**src/rtl/pmod_audio_pwm_rx.sv**
```systemverilog
// Fixed-frame PWM audio decoder: measures high time per frame and emits 16-bit PCM samples.
// Optional 3-tap majority glitch filter enabled by defining PMOD_AUDIO_RX_GLITCH_FILTER_EN.
module pmod_audio_pwm_rx #(
    parameter int FRAME_LEN   = 512,
    parameter int SHIFT       = 7,
    parameter int TOL         = 2,
    parameter int LOCK_FRAMES = 2
) (
    input  logic        clk,
    input  logic        rst_n,
    input  logic        pwm_in,
    output logic [15:0] sample_out,
    output logic        sample_valid,
    input  logic        sample_ready,
    output logic        locked,
    output logic        overrun,
    input  logic        err_clr
);
    localparam int CW = 10;
    localparam int LW = $clog2(LOCK_FRAMES + 1);
    localparam logic [CW-1:0] PER_MIN  = CW'(FRAME_LEN - TOL);
    localparam logic [CW-1:0] PER_MAX  = CW'(FRAME_LEN + TOL);
    localparam logic [CW-1:0] TMO      = CW'(FRAME_LEN + TOL + 1);
    localparam logic [LW-1:0] LOCK_MAX = LW'(LOCK_FRAMES);

    typedef enum logic [1:0] {
        ST_HUNT = 2'd0,
        ST_HIGH = 2'd1,
        ST_LOW  = 2'd2
    } state_t;

    // High count to code, clamped to the 16-bit range.
    function automatic logic [15:0] sat_code(input logic [CW-1:0] h);
        logic [CW+SHIFT-1:0] wide;
        logic [15:0]         res;
        wide = {{SHIFT{1'b0}}, h - CW'(1)} << SHIFT;
        if (|wide[CW+SHIFT-1:16]) begin
            res = 16'hFFFF;
        end else begin
            res = wide[15:0];
        end
        return res;
    endfunction

    logic          sync1_r;
    logic          sync2_r;
    logic          s_s;
    logic          s_d_r;
    logic          rise_r;
    logic          fall_r;
    state_t        state_r;
    logic [CW-1:0] hcnt_r;
    logic [CW-1:0] pcnt_r;
    logic [LW-1:0] lock_cnt_r;
    logic [15:0]   sample_r;
    logic          valid_r;
    logic          locked_r;
    logic          overrun_r;
    logic          good_s;
    logic          timeout_s;
    logic [LW-1:0] lock_inc_s;
    logic [15:0]   code_s;

    // Two-flop synchroniser for the asynchronous PWM input.
    always_ff @(posedge clk or negedge rst_n) begin
        if (!rst_n) begin
            sync1_r <= 1'b0;
            sync2_r <= 1'b0;
        end else begin
            sync1_r <= pwm_in;
            sync2_r <= sync1_r;
        end
    end

`ifdef PMOD_AUDIO_RX_GLITCH_FILTER_EN
    logic tap1_r;
    logic tap2_r;
    logic filt_r;

    // Majority of three consecutive samples; single-cycle pulses never win the vote.
    always_ff @(posedge clk or negedge rst_n) begin
        if (!rst_n) begin
            tap1_r <= 1'b0;
            tap2_r <= 1'b0;
            filt_r <= 1'b0;
        end else begin
            tap1_r <= sync2_r;
            tap2_r <= tap1_r;
            filt_r <= (sync2_r & tap1_r) | (sync2_r & tap2_r) | (tap1_r & tap2_r);
        end
    end

    assign s_s = filt_r;
`else
    assign s_s = sync2_r;
`endif

    // Registered rise/fall strobes on the cleaned stream.
    always_ff @(posedge clk or negedge rst_n) begin
        if (!rst_n) begin
            s_d_r  <= 1'b0;
            rise_r <= 1'b0;
            fall_r <= 1'b0;
        end else begin
            s_d_r  <= s_s;
            rise_r <= s_s & ~s_d_r;
            fall_r <= ~s_s & s_d_r;
        end
    end

    // Frame evaluation terms derived from the current counters.
    always_comb begin
        good_s    = (pcnt_r >= PER_MIN) && (pcnt_r <= PER_MAX);
        timeout_s = (hcnt_r >= TMO) || (pcnt_r >= TMO);
        code_s    = sat_code(hcnt_r);
        if (lock_cnt_r == LOCK_MAX) begin
            lock_inc_s = lock_cnt_r;
        end else begin
            lock_inc_s = lock_cnt_r + LW'(1);
        end
    end

    // Frame FSM, lock tracking and the sample handshake with registered outputs.
    always_ff @(posedge clk or negedge rst_n) begin
        if (!rst_n) begin
            state_r    <= ST_HUNT;
            hcnt_r     <= '0;
            pcnt_r     <= '0;
            lock_cnt_r <= '0;
            sample_r   <= 16'h0000;
            valid_r    <= 1'b0;
            locked_r   <= 1'b0;
            overrun_r  <= 1'b0;
        end else begin
            if (err_clr) begin
                overrun_r <= 1'b0;
            end
            if (valid_r && sample_ready) begin
                valid_r <= 1'b0;
            end
            case (state_r)
                ST_HUNT: begin
                    if (rise_r) begin
                        state_r <= ST_HIGH;
                        hcnt_r  <= CW'(1);
                        pcnt_r  <= CW'(1);
                    end
                end
                ST_HIGH: begin
                    if (timeout_s) begin
                        state_r    <= ST_HUNT;
                        hcnt_r     <= '0;
                        pcnt_r     <= '0;
                        lock_cnt_r <= '0;
                        locked_r   <= 1'b0;
                    end else begin
                        pcnt_r <= pcnt_r + CW'(1);
                        if (fall_r) begin
                            state_r <= ST_LOW;
                        end else begin
                            hcnt_r <= hcnt_r + CW'(1);
                        end
                    end
                end
                ST_LOW: begin
                    if (timeout_s) begin
                        state_r    <= ST_HUNT;
                        hcnt_r     <= '0;
                        pcnt_r     <= '0;
                        lock_cnt_r <= '0;
                        locked_r   <= 1'b0;
                    end else if (rise_r) begin
                        state_r <= ST_HIGH;
                        hcnt_r  <= CW'(1);
                        pcnt_r  <= CW'(1);
                        if (good_s) begin
                            lock_cnt_r <= lock_inc_s;
                            locked_r   <= (lock_inc_s == LOCK_MAX);
                            if (lock_inc_s == LOCK_MAX) begin
                                // A fresh sample always wins over a same-cycle accept.
                                sample_r <= code_s;
                                valid_r  <= 1'b1;
                                if (valid_r && !sample_ready) begin
                                    overrun_r <= 1'b1;
                                end
                            end
                        end else begin
                            lock_cnt_r <= '0;
                            locked_r   <= 1'b0;
                        end
                    end else begin
                        pcnt_r <= pcnt_r + CW'(1);
                    end
                end
                default: begin
                    state_r    <= ST_HUNT;
                    hcnt_r     <= '0;
                    pcnt_r     <= '0;
                    lock_cnt_r <= '0;
                    locked_r   <= 1'b0;
                end
            endcase
        end
    end

    assign sample_out   = sample_r;
    assign sample_valid = valid_r;
    assign locked       = locked_r;
    assign overrun      = overrun_r;

endmodule

```
**config.mk**
```make
export PLATFORM = ihp-sg13g2
export DESIGN_NAME = pmod_audio_pwm_rx
export DESIGN_NICKNAME = d
export VERILOG_FILES = /design/src/rtl/pmod_audio_pwm_rx.sv
export SDC_FILE = /design/constraint.sdc
export NUM_CORES = 1
export LEC_CHECK = 0
export BUFFER_PORTS_ARGS = -buffer_cell sg13g2_buf_2
export CORE_UTILIZATION = 58
export DETAILED_ROUTE_END_ITERATION = 12
export PLACE_DENSITY = 0.85
export SYNTH_ARGS = -nofsm -noshare
export SYNTH_HDL_FRONTEND = slang
export SYNTH_SLANG_ARGS = --single-unit
```
**constraint.sdc**
```tcl
create_clock -name clk -period 2.1 [get_ports clk]
set_clock_uncertainty 0.15 [all_clocks]
set_input_delay 0.105 -clock clk [delete_from_list [all_inputs] [get_ports clk]]
set_output_delay 0.105 -clock clk [all_outputs]
set_load 0.01 [all_outputs]
```
# --- Word-level counts from Yosys, hierarchy flattened ---
# Cells that the tools add are included.
op_classes:
  n_addsub: 4
  magnitude_cmp: 4
  eq_ne: 9
  n_mux: 40
  n_bitwise: 6
  n_reduce_logical: 8
op_table:
  columns: ["op", "n"]
  rows:
  - ["10-bit 2-to-1 mux", 8]
  - ["10-bit case mux with 3 select lines", 2]
  - ["10-bit by 1-bit adder with 10-bit output (second input constant)", 2]
  - ["10-bit >= comparator (second input constant)", 2]
  - ["2-bit 2-to-1 mux", 9]
  - ["1-bit 2-to-1 mux", 17]
  - ["16-bit 2-to-1 mux", 1]
  - ["2-bit case mux with 3 select lines", 2]
  - ["10-bit by 9-bit >= comparator with 1-bit output (second input constant)", 1]
  - ["10-bit less-or-equal comparator (second input constant)", 1]
  - ["10-bit by 1-bit subtractor with 10-bit output (second input constant)", 1]
  - ["3-bit inequality test (second input constant)", 3]
  - ["2-bit == test (second input constant)", 3]
  - ["5-bit AND reduction", 1]
  - ["2-bit inequality test (second input constant)", 2]
  - ["1-bit inverter", 4]
  - ["1-bit logical AND", 3]
  - ["1-bit case mux with 3 select lines", 1]
  - ["3-bit AND reduction", 1]
  - ["2-bit by 1-bit adder with 2-bit output (second input constant)", 1]
  - ["1-bit bitwise AND", 2]
  - ["2-bit by 1-bit == test with 1-bit output (second input constant)", 1]
  - ["2-bit zero test", 1]
  - ["1-bit zero test", 1]
  - ["1-bit logical OR", 1]
word_totals:
  regBits: 48
  inputBits: 5
  word_cells: 84

# --- Logic depth before layout (Yosys ltp) ---
# Gate-level depths: netlist of run 1.
logic_depth:
  ltp_word: 8
  depth_mapped: 8

# --- Least setup slack after synthesis of run 1 ---
# No wires, ideal clock.
synth_timing:
  path_kind: "flip-flop to flip-flop"
  start: "reg hcnt_r[5]"
  end: "reg sample_r[10], in the netlist sample_out[10]"
  t_arrival_ns: 1.219
  setup_slack_ns: 0.613
  path_stages_with_launch: 8
  period_less_slack_ns: 1.487
  path_cell_list: "dfrbpq_1 > nor4_2 > nand3_1 > a22oi_1 > nand4_1 > buf_4 > buf_16 > mux2_1"
synth_between:
  elab_chain_cells: 4
  word_cells_on_any_way: 6
synth_lines:
  columns: ["item", "line_no", "source"]
  rows:
  - ["start, declared", "52", "logic [CW-1:0] hcnt_r;"]
  - ["start signal, assigned", "161", "hcnt_r <= hcnt_r + CW'(1);"]
  - ["10-bit >= comparator", "114", "timeout_s = (hcnt_r >= TMO) || (pcnt_r >= TMO);"]
  - ["1-bit logical OR", "114", null]
  - ["1-bit inverter (no line)", null, null]
  - ["5-bit AND reduction (no line)", null, null]
  - ["end signal, assigned", "181", "sample_r <= code_s;"]
  - ["end, declared", "55", "logic [15:0] sample_r;"]
# Parallel ways exist; a longest one is shown, timed or not.
# A chain may end at the register's enable or synchronous reset.

# --- Final worst setup path of run 1 ---
layout_timing:
  start: "reg hcnt_r[5]"
  end: "reg hcnt_r[2]"
layout_between:
  elab_chain_cells: 4
  word_cells_on_any_way: 6
layout_lines:
  columns: ["item", "line_no", "source"]
  rows:
  - ["10-bit >= comparator (*)", "114", null]
  - ["1-bit logical OR (*)", "114", null]
  - ["10-bit 2-to-1 mux (on tied branches)", "166, 150", null]
  - ["10-bit case mux with 3 select lines", "141", "case (state_r)"]
# Every way passes the cells marked *; elsewhere a longest branch is shown, timed or not.

==> metrics, run 1 <==
launching point of the worst reg2reg path=hcnt_r[5]$_DFFE_PN0P_; most frequent CP cell=buf_1; # diodes=0; DRT iter0 DRCs=between 100 and 150; fin. max-slew vios=0; Die ar.=between 10,000 and 15,000 sq um; grt Metal4 use=0%; drt wl/cell=roughly 22 um; Core Area=around 6500 sq um; Worst-path clk slew=~0.040 ns; Vias/cell=approximately 6.2; CTS tree=built; post-route design area=~4300 sq um; maximum clock frequency=roughly 540 MHz; pins over their fanout limit=0; # IOs=24; ratio of final minimum period to clock period=roughly nine tenths; H-tree depth=3; GR peak layer=Metal2; clock period minus worst slack=1.869 ns; hold path cells=0; global-route wire length before repair=around 10 mm; sequential element share of the synthesized area=roughly half; Layout area overhead=10.06%; hold_sp=sync1_r$_DFF_PN0_; final hold vios=0; Fin Setup TNS=0 ns; Critical Path Source Type=flip-flop; slack of the worst reg-to-reg path=0.23 ns; row count=21; Metal2 usage=17.63%; Port-buffer cells=23; largest net degree at the start of global routing=9; fin nets=between 200 and 300; Final setup viols=0; Clock Latency Late Sink=0.22 ns; CP Buf/Inv Count=2; CP top delay family=simple AND/OR/NAND/NOR gates; initial antenna violation count=0; CP max stage delay=between 0.3 and 0.4 ns; synthesized cell area=3932 sq um; CP arrival=about 1.8 ns; vias in the first global route=~1,800; Crit Path Class=reg2reg; Rel. slew slack=84.87%; Routed Antenna Nets=0; CTS root buffer=buf_4; Tightest Pin Transition=around 0.38 ns; P_leak=159.1 nW; Syn. warnings=1; via count=1,739; synthesized instance count=about 230; Initial Utilization=60.70%; CTS sink count=41; R2R Path End=hcnt_r[2]$_DFFE_PN0P_; Max Cap Viol=0; die width=~120 um; gpl congestion=roughly 0.48; Overflow after GRT=0; Peak VDD IR=~5.1 mV; Worst Setup End Kind=flip-flop; global-route usage over all layers=~6.7%; Detailed Routing Iterations Pass 1=4; layout cell share with drive strength beyond 1=between 10% and 20%; critical path's slowest cell=a221oi_1; drt drc=0; Metal3 usage=slightly above 10%; CP Cell Sequence=nor4_2, nand3_1, a221oi_1, buf_1, buf_1, nand4_1, o21ai_1; unique cell type count in the Yosys netlist=30; Yosys reg bits=between 40 and 50; crit-path max FO=8; PD cells=approximately 450 nW/um^2; unrepaired setup endpoints after global routing=false; Well Taps=0; post-synthesis net count=about 240; Hold EP=s_s$_DFF_PN0_; die extent in y=between 100 and 150 um; Worst EP required=about 2.0 ns; TritonCTS Buffers=9; Hold Path Class=reg2reg; Mean Syn Cell Area=roughly 17 sq um; status=finished clean; FF-to-FF path depth=7; Post-Place Cell Area=between 4000 and 5000 sq um; final wirelength=roughly 6.2 mm; HPWL after detailed placement=between 4 and 5 mm; clk buf depth=2
-- per-stage QoR --
step | hold WS (ns) | worst slack (ns) | instances | utilization (%) | power [mW]
floorplan | -0.01277 | 0.6127 | 234 | - | 1.511
global placement | 0.03461 | 0.3452 | 260 | 63.19 | 1.604
detailed placement | 0.03422 | 0.2648 | 260 | 63.19 | 1.613
CTS | 0.04741 | 0.2434 | 280 | 66.81 | 1.966
global route | 0.05191 | 0.07498 | 280 | 66.81 | 2.057
finish | 0.04646 | 0.2310 | 280 | 66.81 | 1.958
-- cell type report --
type                    count  area, sq um
clock buffers               9        130.6
multi-input cells         162         1653
fillers                   312         2150
flip-flops and latches     41         2009
repair buffers             47        420.9
inverters                  14        76.20
clock inverters             7        38.10
-- cell usage in the layout (no fill, tap or decap), types with 3 or more instances in the layout --
| cell type | netlist | routed |
|---|---|---|
| dfrbpq_1 | 41 | 41 |
| nand3b_1 | 4 | 4 |
| buf_2 | 5 | 24 |
| a221oi_1 | 4 | 4 |
| nor4_1 | 4 | 4 |
| mux2_1 | 8 | 8 |
| nand2b_1 | 4 | 4 |
| nand3_1 | 18 | 18 |
| nor2_1 | 20 | 20 |
| nand4_1 | 7 | 7 |
| and2_1 | 5 | 5 |
| inv_1 | 14 | 21 |
| nor3_1 | 7 | 7 |
| buf_4 | 1 | 9 |
| xnor2_1 | 6 | 6 |
| o21ai_1 | 16 | 16 |
| nand2_1 | 24 | 24 |
| buf_1 | 9 | 19 |
| xor2_1 | 6 | 6 |
| mux2_2 | 3 | 3 |
| dlygate4sd3_1 | 0 | 4 |
| a21oi_1 | 11 | 11 |
| nor2b_1 | 6 | 6 |
-- cell families after synthesis --
family,Yosys count,share of synthesized area [%]
and+or+nand+nor,105,23.77
DFF,41,51.08
AOI/OAI and AO/OA,34,8.629
buffers and inverters,31,6.876
xor gates and xnor gates,12,4.430
muxes,11,5.215
-- synth_stat cells (all sizes together) --
cell type,number,share of area [%]
buf,17,4.9
mux2,11,5.2
nand4,7,1.9
and2,5,1.2
nand2,24,4.4
xor2,6,2.2
nand2b,4,0.92
a22oi,1,0.28
inv,14,1.9
o21ai,16,3.7
xnor2,6,2.2
and4,1,0.42
nand3,18,4.2
nor3,7,1.6
a21oi,11,2.5
nor4,5,1.7
nor2b,6,1.4
nand3b,4,1.3
or2,2,0.46
nor2,20,3.7
dfrbpq,41,51
a21o,2,0.65
or3,2,0.65
a221oi,4,1.5
-- what timing repair did --
item,CTS,global route
hold endpoints to repair,9,0
setup buffers,0,0
resized for setup,0,0
hold buffers,4,0
-- state kept, by name, indices dropped and copies added, names as in the netlist --
register / count
overrun: 1
sample_out: 10
sample_valid: 1
pcnt_r: 10
s_d_r: 1
fall_r: 1
sync1_r: 1
s_s: 1
hcnt_r: 10
lock_cnt_r: 2
rise_r: 1
state_r: 2
-- layer usage --
layer | vias up | wire length [um]
Metal1 | 919 | -
Metal2 | 772 | 3464
Metal3 | 48 | 2562
Metal4 | 0 | 199
Metal5 | - | 0
-- power by group --
| part | internal [mW] | switching [mW] |
|---|---|---|
| Sequential | 1.14 | 0.0424 |
| Clock | 0.168 | 0.182 |
| Combinational | 0.160 | 0.261 |
| Total | 1.47 | 0.486 |
-- worst max path at each step --
| stage | startpoint | end | slack, ns | cells past startpoint |
|---|---|---|---|---|
| 6_report | hcnt_r[5]$_DFFE_PN0P_ | hcnt_r[2]$_DFFE_PN0P_ | 0.23 | 7 |
| 5_1_grt | hcnt_r[5]$_DFFE_PN0P_ | sample_out[13]$_DFFE_PN0P_ | 0.07 | 7 |
| 4_1_cts | hcnt_r[5]$_DFFE_PN0P_ | sample_out[13]$_DFFE_PN0P_ | 0.24 | 7 |
| 3_5_place_dp | hcnt_r[5]$_DFFE_PN0P_ | sample_out[11]$_DFFE_PN0P_ | 0.26 | 7 |
| 3_3_place_gp | hcnt_r[5]$_DFFE_PN0P_ | sample_out[12]$_DFFE_PN0P_ | 0.35 | 7 |
| 2_1_floorplan | hcnt_r[5]$_DFFE_PN0P_ | sample_out[10]$_DFFE_PN0P_ | 0.61 | 7 |
Power figures use the tool's default switching activity.
==> run 2: changes to the inputs <==
Settings changed: PLACE_DENSITY 0.85 to 0.91.
==> metrics, run 2 (synthesized netlist as in run 1, its figures left out) <==
DR WL Metal3=2.638 mm; die width=~120 um; # IOs=24; hold_sp=sync1_r$_DFF_PN0_; Port-buffer cells=23; Critical Path Source Type=flip-flop; P_leak=~160 nW; commonest cells after routing, fill and taps aside=dfrbpq_1 (41), buf_2 (25), nand2_1 (24); layout cell share with drive strength beyond 1=between 10% and 20%; fin util=roughly 67%; commonest non-fill, non-tap cell in the layout=dfrbpq_1; CP arrival=approximately 1.9 ns; Vias/cell=6.174; Worst Setup End Kind=flip-flop; Metal4 wire length=about 310 um; Finished Layout Cells=about 280; cells resized by post-CTS repair=0; row count=21; initial antenna violation count=0; Peak VDD IR=~3.4 mV; DRT iter0 DRCs=around 190; Worst-path clk slew=~0.050 ns; Crit Path Class=reg2reg; Post-Place Cell Area=a little over 4000 sq um; Hold EP=s_s$_DFF_PN0_; HPWL after detailed placement=5.020 mm; post-route total power=1.975 mW; final hold vios=0; via count=approximately 1,700; global-route usage over all layers=7.324%; Detailed Routing Iterations Pass 1=5; gpl congestion=between 0.4 and 0.5; Well Taps=0; ratio of final minimum period to clock period=between 90% and 100%; Place WS=0.1927 ns; length of routed wiring on Metal2=around 4 mm; Worst EP required=about 2.1 ns; TritonCTS Buffers=9; global-route wire length before repair=between 10 and 15 mm; H-tree depth=3; clock period minus worst slack=roughly 2.0 ns; Die ar.=~14,000 sq um; Rel. slew slack=around 84%; Tightest Pin Transition=between 0.4 and 0.5 ns; R2R Path End=hcnt_r[2]$_DFFE_PN0P_; # diodes=0; Layout area overhead=10.66%; Overflow after GRT=0; largest net degree at the start of global routing=9; vias in the first global route=about 1,800; Max Cap Viol=0; clk buf depth=2; drt drc=0; PD cells=roughly 450 nW/um^2; FF-to-FF path depth=7; Routed Antenna Nets=0; unrepaired setup endpoints after global routing=false; launching point of the worst reg2reg path=hcnt_r[5]$_DFFE_PN0P_; fin. max-slew vios=0; slack of the critical path=around 0.14 ns; CTS root buffer=buf_4; drt wl/cell=24.61 um; CTS sink count=41; Initial Utilization=60.70%; slack of the worst reg-to-reg path=approximately 0.14 ns; CTS tree=built; smallest hold slack=just under 0.07 ns; Fin Setup TNS=0 ns; Core Area=roughly 6500 sq um; status=finished clean; final wirelength=6.939 mm; maximum clock frequency=508.9 MHz; Hold Path Class=reg2reg; fin nets=between 200 and 300; pins over their fanout limit=0; Fill cells=323; crit-path max FO=8; placed cells=259; post-route design area=approximately 4400 sq um; die extent in y=roughly 120 um; Final setup viols=0; Clock Latency Late Sink=0.23 ns; hold path cells=0
-- run 2: changes by cell type in the layout (fill, tap and decap cells not counted) --
| cell | previous run | this run |
|---|---|---|
| buf_4 | 9 | 10 |
| buf_2 | 24 | 25 |
-- run 2: critical path, stage by stage, from the launching register on --
cell and delay, ns:
dfrbpq_1 0.23, nor4_2 0.25, nand3_1 0.26, a221oi_1 0.34
buf_1 0.21, buf_2 0.15, nand4_1 0.17, o21ai_1 0.07
-- run 2: report_power, final --
group          total (mW)  switching (mW)  internal [mW]
clock network       0.350           0.182          0.167
logic               0.444           0.283          0.161
registers            1.18          0.0371           1.14
-- run 2: final cells by class --
type	count	area (sq um)	area share, %
multi-input cells	162	1653	37.99
repair buffers	49	444.5	10.22
clock buffers	9	130.6	3.003
flip-flops and latches	41	2009	46.16
clock inverters	7	38.10	0.8757
inverters	14	76.20	1.751
-- run 2: worst max-delay path by stage --
stage / from / to / slack, ns / depth (start not counted)
3_3_place_gp: hcnt_r[5]$_DFFE_PN0P_ / sample_out[15]$_DFFE_PN0P_ / 0.30 / 6
4_1_cts: hcnt_r[5]$_DFFE_PN0P_ / sample_out[15]$_DFFE_PN0P_ / 0.14 / 6
5_1_grt: hcnt_r[5]$_DFFE_PN0P_ / hcnt_r[2]$_DFFE_PN0P_ / 0.04 / 7
3_5_place_dp: hcnt_r[5]$_DFFE_PN0P_ / sample_out[15]$_DFFE_PN0P_ / 0.19 / 6
2_1_floorplan: hcnt_r[5]$_DFFE_PN0P_ / sample_out[10]$_DFFE_PN0P_ / 0.61 / 7
6_report: hcnt_r[5]$_DFFE_PN0P_ / hcnt_r[2]$_DFFE_PN0P_ / 0.14 / 7
-- run 2: metal layers --
layer   global-route usage (%)  share of wire (%)
Metal5                       0                  0
Metal4                  0.3804                4.4
Metal3                   10.14                 38
Metal2                   20.16                 58
-- run 2: repair_timing --
item | CTS | global route
hold buffers | 4 | 0
setup buffers | 0 | 3
setup endpoints to repair | 0 | 9
endpoints found under the hold margin | 8 | 0
==> run 3: changes to the inputs <==
Settings changed: CAP_MARGIN set to 20, PLACE_DENSITY 0.91 to 0.81, REMOVE_ABC_BUFFERS set to 1.
==> metrics, run 3 (synthesized netlist as in run 1, its figures left out) <==
clk buf depth=2; Fin Setup TNS=0 ns; drt drc=0; ratio of final minimum period to clock period=between 90 and 100%; Worst-path clk slew=approximately 0.050 ns; Routed Antenna Nets=0; Core Area=about 6500 sq um; cells resized by post-CTS repair=0; Combinational Power Share=a little over a fifth; commonest cells after routing, fill and taps aside=dfrbpq_1 (41), buf_1 (25), nand2_1 (24); Port-buffer cells=23; initial antenna violation count=0; DRT iter0 DRCs=approximately 110; Fill cells=approximately 330; smallest hold slack=0.05216 ns; largest net degree at the start of global routing=9; register area=between 2000 and 2500 sq um; Die ar.=13,770 sq um; Well Taps=0; Tightest Pin Transition=slightly above 0.4 ns; crit-path max FO=6; Detailed Routing Iterations Pass 1=4; Critical Path Source Type=flip-flop; slack of the worst reg-to-reg path=0.16 ns; # IOs=24; R2R Path End=overrun$_DFF_PN0_; length of routed wiring on Metal2=3.308 mm; Peak VDD IR=roughly 7.5 mV; TritonCTS Buffers=9; global-route usage over all layers=under 10%; clock period minus worst slack=around 1.9 ns; die width=between 100 and 150 um; Initial Utilization=60.70%; row count=21; Vias/cell=5.871; clock share of power=between 10% and 20%; CTS tree=built; global-route wire length before repair=9.950 mm; P_leak=152.8 nW; Rel. slew slack=~84%; Worst Setup End Kind=flip-flop; H-tree depth=3; PD cells=approximately 440 nW/um^2; DR WL Metal3=roughly 2.7 mm; Final setup viols=0; gpl congestion=approximately 0.5; status=finished clean; Cell Int Power=between 1 and 1.5 mW; Hold Path Class=reg2reg; # diodes=0; commonest non-fill, non-tap cell in the layout=dfrbpq_1; area of the multi-input gates=1653 sq um; sequential share of power=approximately 61%; Clock Latency Late Sink=0.23 ns; Crit Path Class=reg2reg; final wirelength=between 6 and 7 mm; CP arrival=between 1.5 and 2 ns; unrepaired setup endpoints after global routing=false; Sw Pwr=~470 uW; die extent in y=approximately 120 um; launching point of the worst reg2reg path=hcnt_r[5]$_DFFE_PN0P_; HPWL after detailed placement=between 4 and 5 mm; drt wl/cell=21.50 um; fin nets=~290; FF-to-FF path depth=7; fin. max-slew vios=0; Worst setup endpoint=overrun$_DFF_PN0_; hold path cells=0; Switching Share=around a quarter; layout cell share with drive strength beyond 1=about an eighth; Overflow after GRT=0; crit path launch=hcnt_r[5]$_DFFE_PN0P_; Max Cap Viol=0; via count=about 1,700; maximum clock frequency=slightly above 500 MHz; Worst EP required=just over 2 ns; CTS root buffer=buf_4; CTS sink count=41; vias in the first global route=roughly 1,600; Metal4 wire length=approximately 150 um; pins over their fanout limit=0; final hold vios=0; Layout area overhead=11.35%
-- run 3: what timing repair did --
item,4_1_cts,5_1_grt
endpoints found under the hold margin,8,0
setup buffers,0,4
setup endpoints to repair,0,1
hold buffers,5,0
-- run 3: power by group through the flow --
stage / clock network [mW] / registers [mW] / logic, mW
6_report: 0.342 / 1.19 / 0.413
4_1_cts: 0.352 / 1.19 / 0.411
3_3_place_gp: 0 / 1.20 / 0.398
3_5_place_dp: 0 / 1.20 / 0.405
2_1_floorplan: 0 / 1.21 / 0.280
5_1_grt: 0.382 / 1.19 / 0.466
-- run 3: metal layers --
metal   part of all wire [%]  GRT usage (%)
Metal4                   2.4              0
Metal2                    54          17.12
Metal3                    44          9.910
Metal5                     0              0
-- run 3: critical path, cell delays in order, from the launching register on --
cell and delay [ns]:
dfrbpq_1 0.23, nor4_2 0.25, nand3_1 0.22, a22oi_1 0.21, nand4_1 0.17, buf_1 0.11, o21ai_1 0.09, dlygate4sd3_1 0.39
-- run 3: through the flow --
step	instances	area [sq um]	power (mW)	setup slack, ns	util [%]
finish	286	4378	1.944	0.1583	67.59
global route	286	4378	2.043	0.05332	67.59
CTS	282	4349	1.950	0.06771	67.14
detailed placement	261	4099	1.606	0.2989	63.28
global placement	261	4099	1.598	0.3485	63.28
floorplan	217	3738	1.488	0.1410	-
-- run 3: worst min-delay path by stage --
stage	start	to
3_3_place_gp	sync1_r$_DFF_PN0_	s_s$_DFF_PN0_
3_5_place_dp	sync1_r$_DFF_PN0_	s_s$_DFF_PN0_
2_1_floorplan	pwm_in	sync1_r$_DFF_PN0_
5_1_grt	sync1_r$_DFF_PN0_	s_s$_DFF_PN0_
6_report	sync1_r$_DFF_PN0_	s_s$_DFF_PN0_
4_1_cts	sync1_r$_DFF_PN0_	s_s$_DFF_PN0_
-- run 3: cell type report --
cell class	count	share of cell area (%)
sequential	41	45.88
multi-input combinational	162	37.75
timing repair buffer	53	10.77
clock buffer	9	2.984
inverter	14	1.741
clock inverter	7	0.8703
